===== config.mk =====
export PLATFORM = asap7
export DESIGN_NAME = async_fifo_rd_drain
export DESIGN_NICKNAME = d
export VERILOG_FILES = /design/src/rtl/async_fifo_rd_drain.sv
export SDC_FILE = /design/constraint.sdc
export NUM_CORES = 1
export LEC_CHECK = 0
export BUFFER_PORTS_ARGS = -buffer_cell BUFx2_ASAP7_75t_R
export CORE_AREA = 1 1 13.5 13.7
export CORNER = TC
export CTS_BUF_LIST = BUFx4_ASAP7_75t_R BUFx8_ASAP7_75t_R BUFx16f_ASAP7_75t_R
export CTS_CLUSTER_SIZE = 10
export DETAILED_ROUTE_END_ITERATION = 16
export DIE_AREA = 0 0 14.5 14.7
export RECOVER_POWER = 50
export SLEW_MARGIN = 20
export SYNTH_ARGS = -nofsm -noshare
export SYNTH_HDL_FRONTEND = slang
export SYNTH_SLANG_ARGS = --single-unit

===== constraint.sdc =====
# times in ps, capacitances in fF
create_clock -name rclk -period 535 [get_ports rclk]
set_clock_uncertainty 15 [all_clocks]
set_input_delay 26.75 -clock rclk [delete_from_list [all_inputs] [get_ports rclk]]
set_output_delay 26.75 -clock rclk [all_outputs]
set_load 10 [all_outputs]

===== src/rtl/async_fifo_rd_drain.sv =====
// Read-side drain engine for the asynchronous FIFO (read clock domain only).
// After a start request it pops exactly xfer_len words through the FIFO read
// port and presents them on a valid/ready stream through a 2-entry buffer.
// The last word of the transfer is tagged with m_last.
//
// Ports:
//   rclk, rrst_n        read clock, asynchronous active-low reset
//   start, xfer_len     transfer request (sampled in IDLE only) and word count
//   busy, done          transfer in progress / one-cycle completion pulse
//   rempty, rinc, rdata FIFO read port (first-word fall-through)
//   m_valid, m_ready,
//   m_data, m_last      output stream
//   rd_count            words accepted downstream in the current/last transfer
module async_fifo_rd_drain #(
   parameter int unsigned FIFO_DATA_WIDTH = 8,
   parameter int unsigned LEN_WIDTH       = 16
) (
   input  logic                       rclk,
   input  logic                       rrst_n,
   input  logic                       start,
   input  logic [LEN_WIDTH-1:0]       xfer_len,
   output logic                       busy,
   output logic                       done,
   input  logic                       rempty,
   output logic                       rinc,
   input  logic [FIFO_DATA_WIDTH-1:0] rdata,
   output logic                       m_valid,
   input  logic                       m_ready,
   output logic [FIFO_DATA_WIDTH-1:0] m_data,
   output logic                       m_last,
   output logic [LEN_WIDTH-1:0]       rd_count
);

   localparam int unsigned DW = FIFO_DATA_WIDTH;
   localparam int unsigned LW = LEN_WIDTH;

   typedef enum logic [1:0] {
      S_IDLE  = 2'd0,
      S_DRAIN = 2'd1,
      S_FLUSH = 2'd2,
      S_DONE  = 2'd3
   } state_t;

   state_t          state_q, state_n;
   logic [LW-1:0]   rem_pop_q, rem_pop_n;
   logic [LW-1:0]   rem_out_q, rem_out_n;
   logic [LW-1:0]   rd_count_q, rd_count_n;
   logic [1:0]      occ_q, occ_n;
   logic [DW-1:0]   head_q, head_n;
   logic [DW-1:0]   tail_q, tail_n;
   logic            busy_q, done_q, m_valid_q, m_last_q;
   logic            rinc_c;
   logic            hs_c;

   assign hs_c = m_valid_q & m_ready;

   // Next-state, counters and 2-entry buffer update
   always_comb begin
      state_n    = state_q;
      rem_pop_n  = rem_pop_q;
      rem_out_n  = rem_out_q;
      rd_count_n = rd_count_q;
      occ_n      = occ_q;
      head_n     = head_q;
      tail_n     = tail_q;
      rinc_c     = 1'b0;

      // Buffer is empty in IDLE, so a handshake never collides with a start.
      if (hs_c) begin
         rem_out_n  = rem_out_q - LW'(1);
         rd_count_n = rd_count_q + LW'(1);
      end

      case (state_q)
         S_IDLE: begin
            if (start) begin
               rem_pop_n  = xfer_len;
               rem_out_n  = xfer_len;
               rd_count_n = '0;
               state_n    = (xfer_len == '0) ? S_DONE : S_DRAIN;
            end
         end
         S_DRAIN: begin
            rinc_c = (rem_pop_q != '0) && !rempty && (occ_q < 2'd2);
            if (rinc_c) begin
               rem_pop_n = rem_pop_q - LW'(1);
               if (rem_pop_q == LW'(1)) state_n = S_FLUSH;
            end
         end
         S_FLUSH: begin
            if ((occ_q == 2'd0) && (rem_out_q == '0)) state_n = S_DONE;
         end
         default: begin
            state_n = S_IDLE;
         end
      endcase

      // Head always holds the presented word; tail only fills when head stalls.
      case (occ_q)
         2'd0: begin
            if (rinc_c) begin
               head_n = rdata;
               occ_n  = 2'd1;
            end
         end
         2'd1: begin
            if (rinc_c && hs_c) begin
               head_n = rdata;
            end else if (rinc_c) begin
               tail_n = rdata;
               occ_n  = 2'd2;
            end else if (hs_c) begin
               occ_n  = 2'd0;
            end
         end
         2'd2: begin
            if (hs_c) begin
               head_n = tail_q;
               occ_n  = 2'd1;
            end
         end
         default: begin
            occ_n = 2'd0;
         end
      endcase
   end

   // State, datapath and registered outputs
   always_ff @(posedge rclk or negedge rrst_n) begin
      if (!rrst_n) begin
         state_q    <= S_IDLE;
         rem_pop_q  <= '0;
         rem_out_q  <= '0;
         rd_count_q <= '0;
         occ_q      <= 2'd0;
         head_q     <= '0;
         tail_q     <= '0;
         busy_q     <= 1'b0;
         done_q     <= 1'b0;
         m_valid_q  <= 1'b0;
         m_last_q   <= 1'b0;
      end else begin
         state_q    <= state_n;
         rem_pop_q  <= rem_pop_n;
         rem_out_q  <= rem_out_n;
         rd_count_q <= rd_count_n;
         occ_q      <= occ_n;
         head_q     <= head_n;
         tail_q     <= tail_n;
         busy_q     <= (state_n == S_DRAIN) || (state_n == S_FLUSH);
         done_q     <= (state_n == S_DONE);
         m_valid_q  <= (occ_n != 2'd0);
         m_last_q   <= (occ_n != 2'd0) && (rem_out_n == LW'(1));
      end
   end

   assign rinc     = rinc_c;
   assign busy     = busy_q;
   assign done     = done_q;
   assign m_valid  = m_valid_q;
   assign m_data   = head_q;
   assign m_last   = m_last_q;
   assign rd_count = rd_count_q;

endmodule


### After elaboration in Yosys (flattened, before gate mapping)

Index checks and enable logic that the tools add are counted.
W data, S select, Z words.

* add/sub/neg operators: 3
* order comparisons: 1
* equal/unequal tests: 14
* muxes and demuxes: 26
* bitwise logic cells: 2
* reductions and logical operators: 18

Operator list (number)
* $mux W16: 8
* $eq A16 B1 Y1 const B: 2
* $logic_not A16 Y1: 2
* $pmux W16 S2: 1
* $sub A16 B1 Y16 const B: 2
* $mux W8: 3
* $pmux W8 S3: 1
* $mux W2: 10
* $add A16 B1 Y16 const B: 1
* $reduce_bool A16 Y1: 1
* $pmux W2 S3: 2
* $ne A2 B2 Y1 const B: 5
* $eq A2 B2 Y1 const B: 4
* $eq A2 B1 Y1 const B: 3
* $reduce_and A3 Y1: 2
* $logic_and A1 B1 Y1: 5
* $logic_not A2 Y1: 2
* $reduce_and A4 Y1: 1
* $reduce_bool A2 Y1: 2
* $reduce_bool A3 Y1: 1
* $lt A2 B2 Y1 const B: 1
* $and A1 B1 Y1: 1
* $logic_not A1 Y1: 1
* $logic_or A1 B1 Y1: 1
* other kinds (2): 2

* bits in registers: 72
* output and inout port bits: 29

### Longest topological paths before layout

Gate-level depths: netlist of run 1.

* word-level depth: 9
* gate-level depth with buffers: 10
* gate-level depth less buffers: 7

### Worst setup path after synthesis of run 1

No wires, ideal clock.

* path type: register to register
* start: register rem_pop_q[2]
* end: register head_q[5] (netlist: m_data[5])
* arrival: 326.7 ps
* required time: 501.0 ps
* slack: 174.3 ps
* stages on the path, launching flop included: 10
* buffers on the path: 2
* period minus slack after synthesis: 360.7 ps
* path through: DFFASRHQNx1 -> AND4x1 -> AND4x1 -> OR2x6 -> INVx4 -> AO32x1 -> BUFx3 -> BUFx4f -> NOR2x1 -> AO21x1

* longest elaborated chain between the ends: 7
* elaborated cells on any way between the ends: 8

Ends and longest elaborated chain
* start, declared: line 45 `logic [LW-1:0] rem_pop_q, rem_pop_n;`
* start signal, assigned: line 144 `rem_pop_q <= rem_pop_n;`
* $reduce_bool A16 Y1 *: line 84 `rinc_c = (rem_pop_q != '0) && !rempty && (occ_q < 2'd2);`
* $logic_and A1 B1 Y1 * (2 in series): line 84
* $mux W1 *: line 74 `case (state_q)`
* named net rinc: line 25 `output logic rinc,`
* $logic_and A1 B1 Y1: line 107 `if (rinc_c && hs_c) begin`
* $ne A2 B2 Y1 (no line)
* $reduce_and A4 Y1 (no line) *
* end signal, assigned: line 148 `head_q <= head_n;`
* end, declared: line 49 `logic [DW-1:0] head_q, head_n;`

The timed path passes the listed nets; every way through them passes the cells marked *.
A chain may end at the register's enable or synchronous reset.

### Final worst setup path of run 1

* start: register rem_pop_q[2]
* end: register head_q[2] (netlist: m_data[2])

* longest elaborated chain between the ends: 7
* elaborated cells on any way between the ends: 8

Ends and longest elaborated chain (line)
* $reduce_bool A16 Y1 *: 84
* $logic_and A1 B1 Y1 * (2 in series): 84
* $mux W1 *: 74
* $logic_and A1 B1 Y1: 107
* $ne A2 B2 Y1 (no line)
* $reduce_and A4 Y1 (no line) *

Every way passes the cells marked *; elsewhere a longest branch is shown, timed or not.

==> flow_summary.json, run 1 <==
{
  "outcome": "complete, but fails checks",
  "violations": "hold timing",
  "synth_top_area_share_pct": 44.6,
  "core_area_um2": 155,
  "nNetsFinal": 635,
  "crit_cells": 7,
  "r2r_cells": 7,
  "layout-drive-gt1-share_pct": 29.3,
  "worstPathRequired_ps": 565,
  "cp-end-kind": "flip-flop",
  "wl_m3_um": 618,
  "rr_startpoint": "rem_pop_q[2]",
  "critical_path_class": "flip-flop to flip-flop",
  "vias": 4665,
  "grt-ovfl-total": 0,
  "p_per_area_mw_per_mm2": 5500,
  "fin_tns_setup_ps": 0,
  "synth_adder_area_share_pct": 0,
  "worst_slew_pin_slew_ps": 226,
  "synth_ff_type": "DFFASRHQNx1",
  "cts_buffer_depth": 2,
  "path_common_cell": "AND4x1",
  "synth-simple-area-share_pct": 25.0,
  "synth_cell_type_count": 36,
  "grt_max_degree": 48,
  "wl_m2_um": 520,
  "yosys.area.top_type": "DFFASRHQNx1",
  "io_pins": 58,
  "cts_tree": "built",
  "max_freq_ghz": 2.64,
  "syn-instance-count": 442,
  "async_reset_ff_share_pct": 100,
  "gp_congestion": 0.562,
  "p_int_mw": 0.250,
  "die_y_um": 14.7,
  "grt_pass1_wl_um": 2110,
  "numCtsBuffers": 9,
  "first_pass_iters": 4,
  "p_leak_nw": 53.2,
  "finalCritPeriodShare_pct": 70.8,
  "routed-wl-m4_um": 132,
  "rsz0062_at_grt": "false",
  "route.detailed.drc": 0,
  "peakVddDrop_mv": 1.40,
  "cts.repair.resized": 0,
  "start_util_pct": 39.5,
  "antenna_cells": 0,
  "die_w_um": 14.5,
  "cpPeakStageDelay_ps": 81,
  "setup_ws_ps": 156,
  "synth_seq_cells": 72,
  "cts_htree_levels": 3,
  "topRoutingLayerUsed": "M6",
  "period_minus_slack_ps": 379,
  "row_count": 46,
  "antenna_left": 0,
  "hold_class": "primary input to async pin",
  "wl_um": 1310,
  "synth_compound_area_share_pct": 19.5,
  "worst_setup_path_start_kind": "flip-flop",
  "synth.yosys.seq_area_share_pct": 44.6,
  "post-cts-setup-buffers": 0,
  "slew_viol_final": 0,
  "critPathMaxFanout": 16,
  "dp_hpwl_um": 950,
  "hold_slack_ps": -3.55,
  "dieArea_um2": 213,
  "routed_via_density": 6.66,
  "yosys_warnings": 1,
  "finalHoldViolCount": 3,
  "io_buffers": 57,
  "synth_comb_area_leader": "simple AND/OR/NAND/NOR gates",
  "wl_per_cell_um": 1.87,
  "clkPwrFrac_pct": 23.4,
  "clk_pin_slew_ps": 21,
  "crit_start": "rem_pop_q[2]",
  "cts-root-buf": "BUFx4",
  "seq_power_share_pct": 43.4,
  "grt_use_total_pct": 7.77,
  "critical-path-top-delay-family": "simple AND/OR/NAND/NOR gates",
  "setup_violations": 0,
  "area_growth_pct": 21.4,
  "synth_area_um2": 61.1,
  "cp_data_arrival_time_ps": 409,
  "syn_area_per_cell_um2": 0.138,
  "synth_xor_area_share_pct": 3.43,
  "path_cells": "AND4x1 > AND4x1 > OR2x6 > INVx4 > AO32x1 > NOR2x1 > AO21x1",
  "power.switching_mw": 0.158,
  "netlist_top_cells_area": "DFFASRHQNx1 45%, AO21x1 6.4%, INVx1 4.7%",
  "grt_pass1_vias": 4319,
  "clk_latency_ps": 64,
  "critical_path.slowest_cell": "DFFASRHQNx1",
  "cap_viol_max_count": 0,
  "dp_slack_ps": 157,
  "slew_headroom_pct": 29.4,
  "combPwrFrac_pct": 33.3,
  "drt_iter0_drc": 86,
  "swShare_pct": 38.7,
  "path_buf_inv": 1,
  "cts.sinks": 72
}
## worst register-to-register path: stages (launching register included)
cell	delay [ps]
DFFASRHQNx1	81
AND4x1	57
AND4x1	46
OR2x6	32
INVx4	9
AO32x1	77
NOR2x1	25
AO21x1	20
## through the flow
stage	cells	area [um2]	utilization (%)	power (mW)
2_1_floorplan	513	64.3	-	0.282
4_1_cts	698	74.1	47.8	0.411
3_3_place_gp	645	69.8	45.1	0.311
5_1_grt	700	74.2	47.9	0.423
3_5_place_dp	645	69.8	45.1	0.312
6_report	700	74.2	47.9	0.409
## final cells by class
| class | count | area, um2 |
|---|---|---|
| Tie cell | 72 | 3.15 |
| Timing Repair Buffer | 102 | 7.46 |
| Multi-Input combinational cell | 282 | 29.3 |
| Clock buffer | 12 | 1.30 |
| Fill cell | 830 | 80.7 |
| Clock inverter | 1 | 0.0729 |
| Inverter | 67 | 2.97 |
| Tap cell | 92 | 2.68 |
| Sequential cell | 72 | 27.3 |
## registers in the layout, summed over array words and instances, names as in the netlist, 2 cells and up
name       cells
tail_q         8
rd_count      16
rem_out_q     16
occ_q          2
rem_pop_q     16
state_q        2
m_data         8
## power by group through the flow
stage | clock, mW | sequential [mW] | combinational, mW
6_report | 0.0954 | 0.177 | 0.136
5_1_grt | 0.103 | 0.179 | 0.142
4_1_cts | 0.0978 | 0.177 | 0.136
3_5_place_dp | 0 | 0.181 | 0.131
3_3_place_gp | 0 | 0.181 | 0.131
2_1_floorplan | 0 | 0.177 | 0.105
## cells in the final DEF (no fill, tap or decap), drive strengths merged
cell type and count:
AND2 23, AND3 24, AND4 14, AND5 14, AO21 45, AO22 5
AO221 1, AO31 1, AO32 5, AOI21 5, AOI211 1, AOI22 9
AOI221 2, BUF 114, DFFASRHQN 72, INV 68, NAND2 29, NAND3 1
NOR2 28, OA21 15, OA221 2, OAI21 10, OAI22 5, OR2 8
OR3 11, OR4 6, OR5 5, TIEHI 72, XNOR2 7, XOR2 6
## final timing paths
path	to	slack, ps
setup / recovery	m_data[2]	156
hold / removal	rem_pop_q[7]	-4
setup reg to reg	m_data[2]	156
hold reg to reg	rem_pop_q[15]	47
max in group asynchronous	m_data[1]	375
min in group rclk	rem_out_q[12]	5
## Yosys cell counts (2+ instances only)
library cell  count
OAI21x1          10
AO21x1           45
BUFx3             2
OR2x2             7
AND4x1           14
XNOR2x2           6
OR3x1            11
AND2x2           23
AO22x1            5
AND3x1           23
INVx1            66
OR4x1             6
XOR2x2            6
AOI22x1           9
DFFASRHQNx1      72
AND5x1           14
OA221x2           2
OAI22x1           5
BUFx2            17
AOI21x1           5
NAND2x1          29
OA21x2           15
AOI221x1          2
AO32x1            5
OR5x1             5
NOR2x1           28
## cells by family (layout without fill, tap and decap cells)
kind of cell | count (synthesis) | in the layout
and+or+nand+nor | 163 | 163
AOI/OAI and AO/OA | 106 | 106
buffers and inverters | 87 | 182
DFF | 72 | 72
xor gates and xnor gates | 13 | 13
other | 1 | 72
## what timing repair did
action	in CTS	in global routing
hold endpoints to repair	93	2
setup endpoints to repair	0	0
hold buffers	40	2
## metal layers
metal | vias up | global-route usage (%)
M7 | - | 0
M6 | 0 | 0
M5 | 2 | 2.34
M4 | 32 | 2.53
M3 | 253 | 14.5
M2 | 2606 | 18.7
M1 | 1772 | -
Power figures use the tool's default switching activity.
==> inputs of run 2 (changes only) <==
==> constraint.sdc (replaced) <==
# times in ps, capacitances in fF
create_clock -name rclk -period 395 [get_ports rclk]
set_clock_uncertainty 15 [all_clocks]
set_input_delay 19.75 -clock rclk [delete_from_list [all_inputs] [get_ports rclk]]
set_output_delay 19.75 -clock rclk [all_outputs]
set_load 10 [all_outputs]
==> run 2 against run 1 <==
- the run ends with slew limit unresolved
- critical path depth is 1 lower
- count of clock-buffer cells in the layout increased by 1
- combinational power rose by 40%
- global-route usage rose by 0.11 points
- maximum frequency rose by 2.4%
- sequential cell count is the same
- via count increased by 2.3%
- clock power rose by 48%
- design area increased by 3.6%
- die area unchanged
- register-to-register slack lost 130 ps
- highest routed layer is now M5
==> flow_summary.json, run 2 (synthesis gave the netlist of run 1 again) <==
{
  "outcome": "complete, but fails checks",
  "violations": "slew limit",
  "io_pins": 58,
  "clk_latency_ps": 64,
  "peakVddDrop_mv": 1.97,
  "r2r_cells": 6,
  "gp_congestion": 0.578,
  "area_growth_pct": 25.8,
  "hp-start": "m_ready",
  "cts_htree_levels": 3,
  "route.detailed.drc": 0,
  "ff2ff_setup_slack_ps": 25,
  "period_minus_slack_ps": 370,
  "cts-root-buf": "BUFx4",
  "final_area_um2": 76.9,
  "p_per_area_mw_per_mm2": 7390,
  "cts_tree": "built",
  "wl_per_cell_um": 1.82,
  "grt_use_total_pct": 7.88,
  "die_y_um": 14.7,
  "io_buffers": 57,
  "worst_slew_pin_slew_ps": 347,
  "hold_end": "rd_count[4]",
  "grt_pass1_wl_um": 2150,
  "cp-end-kind": "flip-flop",
  "vias": 4774,
  "critical-path-top-delay-family": "simple AND/OR/NAND/NOR gates",
  "core_area_um2": 155,
  "first_pass_iters": 4,
  "cts_buffer_depth": 2,
  "dp_slack_ps": 29.0,
  "cp_data_arrival_time_ps": 401,
  "critPathMaxFanout": 5,
  "start_util_pct": 39.5,
  "max_freq_ghz": 2.71,
  "rsz0062_at_grt": "false",
  "numCtsBuffers": 9,
  "dieArea_um2": 213,
  "path_cells": "OR4x1 > OR3x1 > OR5x1 > OR5x1 > OAI21x1 > AND3x2",
  "grt-ovfl-total": 0,
  "post-cts-setup-buffers": 0,
  "clk_pin_slew_ps": 23,
  "cpPeakStageDelay_ps": 73,
  "layout-drive-gt1-share_pct": 32.9,
  "layout_common_cells": "122 x BUFx2, 72 x DFFASRHQNx1, 72 x TIEHIx1",
  "antenna_left": 0,
  "hold_buffers": 60,
  "final_common_cell": "BUFx2",
  "slew_viol_final": 70,
  "setup_violations": 0,
  "min_path_cells": 5,
  "fin_tns_setup_ps": 0,
  "setup_ws_ps": 25.4,
  "place_area_um2": 70.7,
  "wl_um": 1330,
  "finalHoldViolCount": 0,
  "r2r_end": "rd_count[15]",
  "grt_max_degree": 71,
  "grt_pass1_vias": 4473,
  "antenna_cells": 0,
  "routed_via_density": 6.51,
  "critical_path.slowest_cell": "DFFASRHQNx1",
  "cts.sinks": 72,
  "path_buf_inv": 0,
  "nNetsFinal": 665,
  "cts.repair.resized": 0,
  "rr_startpoint": "rd_count[2]",
  "drt_iter0_drc": 106,
  "slew_headroom_pct": -8.45,
  "dp_hpwl_um": 934,
  "critical_path_class": "flip-flop to flip-flop",
  "p_leak_nw": 57.0,
  "worst_setup_path_start_kind": "flip-flop",
  "cap_viol_max_count": 0,
  "finalCritPeriodShare_pct": 93.6,
  "path_common_cell": "OR5x1",
  "worstPathRequired_ps": 426,
  "die_w_um": 14.5,
  "hold_class": "primary input to flip-flop",
  "row_count": 46
}
run 2: stage by stage:
step	utilization (%)	power [mW]	std cells	hold WS, ps
floorplan	-	0.382	513	-16.4
global placement	45.6	0.422	653	33.6
detailed placement	45.6	0.423	653	33.7
CTS	49.5	0.571	729	0.105
global route	49.6	0.590	733	0.225
finish	49.6	0.568	733	1.63
run 2: metal layers:
| metal | up-vias | wire length (um) | global-route usage, % | part of all wire, % |
|---|---|---|---|---|
| M1 | 1835 | - | - | - |
| M2 | 2640 | 531 | 18.4 | 40 |
| M3 | 266 | 647 | 15.4 | 49 |
| M4 | 33 | 113 | 2.03 | 8.5 |
| M5 | 0 | 39 | 2.73 | 2.9 |
| M6 | 0 | 0 | 0 | 0 |
| M7 | - | 0 | 0 | 0 |
run 2: layout make-up:
cell class	instances	area, um2
fillers	842	78.0
multi-input cells	282	29.3
flip-flops and latches	72	27.3
repair buffers	132	9.89
tie cells	72	3.15
inverters	67	2.97
well taps	92	2.68
clock buffers	13	1.40
clock inverters	3	0.204
run 2: how the worst max path moves through the flow:
stage | from | end | depth (start not counted)
floorplan | rem_pop_q[2] | m_data[5] | 9
global route | rd_count[2] | rd_count[15] | 6
finish | rd_count[2] | rd_count[15] | 6
CTS | rd_count[2] | rd_count[15] | 6
global placement | rd_count[2] | rd_count[15] | 6
detailed placement | rd_count[2] | rd_count[15] | 6
run 2: worst reg2reg max path: stages (launching register included):
cell and delay [ps]:
DFFASRHQNx1 73, OR4x1 45, OR3x1 40, OR5x1 64
OR5x1 68, OAI21x1 18, AND3x2 29
run 2: power breakdown:
part           switching [mW]  total [mW]  internal, mW
sequential             0.0281       0.238         0.210
clock                  0.0756       0.141        0.0650
combinational           0.117       0.190        0.0729
total                   0.220       0.568         0.348
==> inputs of run 3 (changes only) <==
==> constraint.sdc (replaced) <==
# times in ps, capacitances in fF
create_clock -name rclk -period 400 [get_ports rclk]
set_clock_uncertainty 15 [all_clocks]
set_input_delay 20 -clock rclk [delete_from_list [all_inputs] [get_ports rclk]]
set_output_delay 20 -clock rclk [all_outputs]
set_load 10 [all_outputs]
==> run 3 against run 2 <==
- the run now ends clean
- hold slack improved by 1.7 ps
- clock power decreased by 6%
- wire length increased by 2.0%
- power decreased by 2.2%
- sequential share of layout area decreased by 0.15 points
- sequential power about the same
- sequential cell count unchanged
- first-iteration DRC count decreased by 8.5%
- design area increased by 0.44%
==> flow_summary.json, run 3 (synthesis gave the netlist of run 1 again) <==
{
  "cts-root-buf": "BUFx4",
  "cts_buffer_depth": 2,
  "final_common_cell": "BUFx2",
  "outcome": "complete, no violations",
  "grt_pass1_vias": 4545,
  "grt-ovfl-total": 0,
  "io_buffers": 57,
  "dieArea_um2": 213,
  "route.detailed.drc": 0,
  "cap_viol_max_count": 0,
  "fin_tns_setup_ps": 0,
  "layout-drive-gt1-share_pct": 33.4,
  "place_area_um2": 71.0,
  "cts.sinks": 72,
  "grt_pass1_wl_um": 2190,
  "layout_common_cells": "123 x BUFx2, 72 x DFFASRHQNx1, 72 x TIEHIx1",
  "p_total_mw": 0.556,
  "critPathMaxFanout": 5,
  "die_y_um": 14.7,
  "path_cells": "OR4x1 > OR3x1 > OR5x1 > OR5x1 > OAI21x1 > AND3x2",
  "antenna_cells": 0,
  "cp-end-kind": "flip-flop",
  "nNetsFinal": 670,
  "wl_um": 1360,
  "fin_cells": 738,
  "critical_path.slowest_cell": "DFFASRHQNx1",
  "dp_slack_ps": 32.5,
  "utilization_pct": 49.8,
  "cts_htree_levels": 3,
  "vias": 4775,
  "dp_cells": 657,
  "cp_data_arrival_time_ps": 404,
  "clk_pin_slew_ps": 23,
  "power.switching_mw": 0.222,
  "peakVddDrop_mv": 2.03,
  "combPwrFrac_pct": 33.7,
  "p_int_mw": 0.334,
  "first_pass_iters": 4,
  "routed_via_density": 6.47,
  "die_w_um": 14.5,
  "clk_latency_ps": 64,
  "row_count": 46,
  "post-cts-setup-buffers": 0,
  "slew_headroom_pct": 29.9,
  "grt_use_total_pct": 8.06,
  "critical_path_class": "flip-flop to flip-flop",
  "max_freq_ghz": 2.69,
  "cpPeakStageDelay_ps": 74,
  "ff2ff_setup_slack_ps": 28,
  "core_area_um2": 155,
  "period_minus_slack_ps": 372,
  "hold_slack_ps": 3.34,
  "io_pins": 58,
  "final_area_um2": 77.2,
  "p_per_area_mw_per_mm2": 7200,
  "finalCritPeriodShare_pct": 93.0,
  "finalHoldViolCount": 0,
  "worst_slew_pin_slew_ps": 224,
  "wl_per_cell_um": 1.84,
  "p_leak_nw": 57.8,
  "gp_congestion": 0.593,
  "worst_setup_path_start_kind": "flip-flop",
  "rsz0062_at_grt": "false",
  "drt_iter0_drc": 97,
  "path_common_cell": "OR5x1",
  "dp_hpwl_um": 981,
  "swShare_pct": 39.9,
  "hold_class": "primary input to flip-flop",
  "cts_tree": "built",
  "grt_max_degree": 48,
  "setup_ws_ps": 28.2,
  "start_util_pct": 39.5,
  "clkPwrFrac_pct": 24.0,
  "antenna_left": 0,
  "area_growth_pct": 26.3,
  "setup_violations": 0,
  "worstPathRequired_ps": 432,
  "slew_viol_final": 0,
  "seq_power_share_pct": 42.3,
  "numCtsBuffers": 9
}
run 3: cell types whose count changed in the layout (fill, tap and decap cells not counted):
cell   previous run  this run
BUFx3             8        12
INVx4             2         1
INVx5             0         1
BUFx8             1         0
INVx2             2         0
INVx3             0         4
BUFx2           122       123
BUFx4            12        11
run 3: worst max-delay path: cells and delay by family, from the launching register on:
kind | cells | cell delay [ps]
and+or+nand+nor | 5 | 246
AOI/OAI and AO/OA | 1 | 18
DFF | 1 | 74
run 3: cell type report:
class / count / area (um2)
Clock buffer: 11 / 1.12
Clock inverter: 5 / 0.394
Fill cell: 858 / 77.7
Inverter: 67 / 2.97
Multi-Input combinational cell: 282 / 29.3
Sequential cell: 72 / 27.3
Tap cell: 92 / 2.68
Tie cell: 72 / 3.15
Timing Repair Buffer: 137 / 10.3
run 3: power groups by stage:
stage | clock network [mW] | logic [mW] | registers [mW]
finish | 0.133 | 0.187 | 0.235
global route | 0.146 | 0.196 | 0.238
CTS | 0.137 | 0.188 | 0.235
detailed placement | 0 | 0.178 | 0.240
global placement | 0 | 0.177 | 0.240
floorplan | 0 | 0.140 | 0.236
run 3: path summary, 6_finish.rpt:
check                              start             to  depth (start not counted)
setup reg to reg             rd_count[2]   rd_count[15]                          6
max in group asynchronous         rrst_n  rem_out_q[10]                          5
min in group asynchronous         rrst_n   rem_pop_q[7]                          5
setup / recovery             rd_count[2]   rd_count[15]                          6
hold reg to reg            rem_pop_q[15]  rem_pop_q[15]                          1
hold / removal                   m_ready    rd_count[4]                          5
run 3: per-layer routing:
| metal | vias to the layer above | wire, um | global-route usage (%) |
|---|---|---|---|
| M7 | - | 0 | 0 |
| M6 | 0 | 0 | 0 |
| M5 | 0 | 39 | 2.50 |
| M4 | 48 | 113 | 2.77 |
| M3 | 248 | 652 | 15.5 |
| M2 | 2634 | 553 | 18.7 |
| M1 | 1845 | - | - |
run 3: timing repair:
item | in CTS | in global routing
hold buffers | 62 | 3
resized for setup | 0 | 0
endpoints found under the setup margin | 0 | 0
hold endpoints to repair | 74 | 3
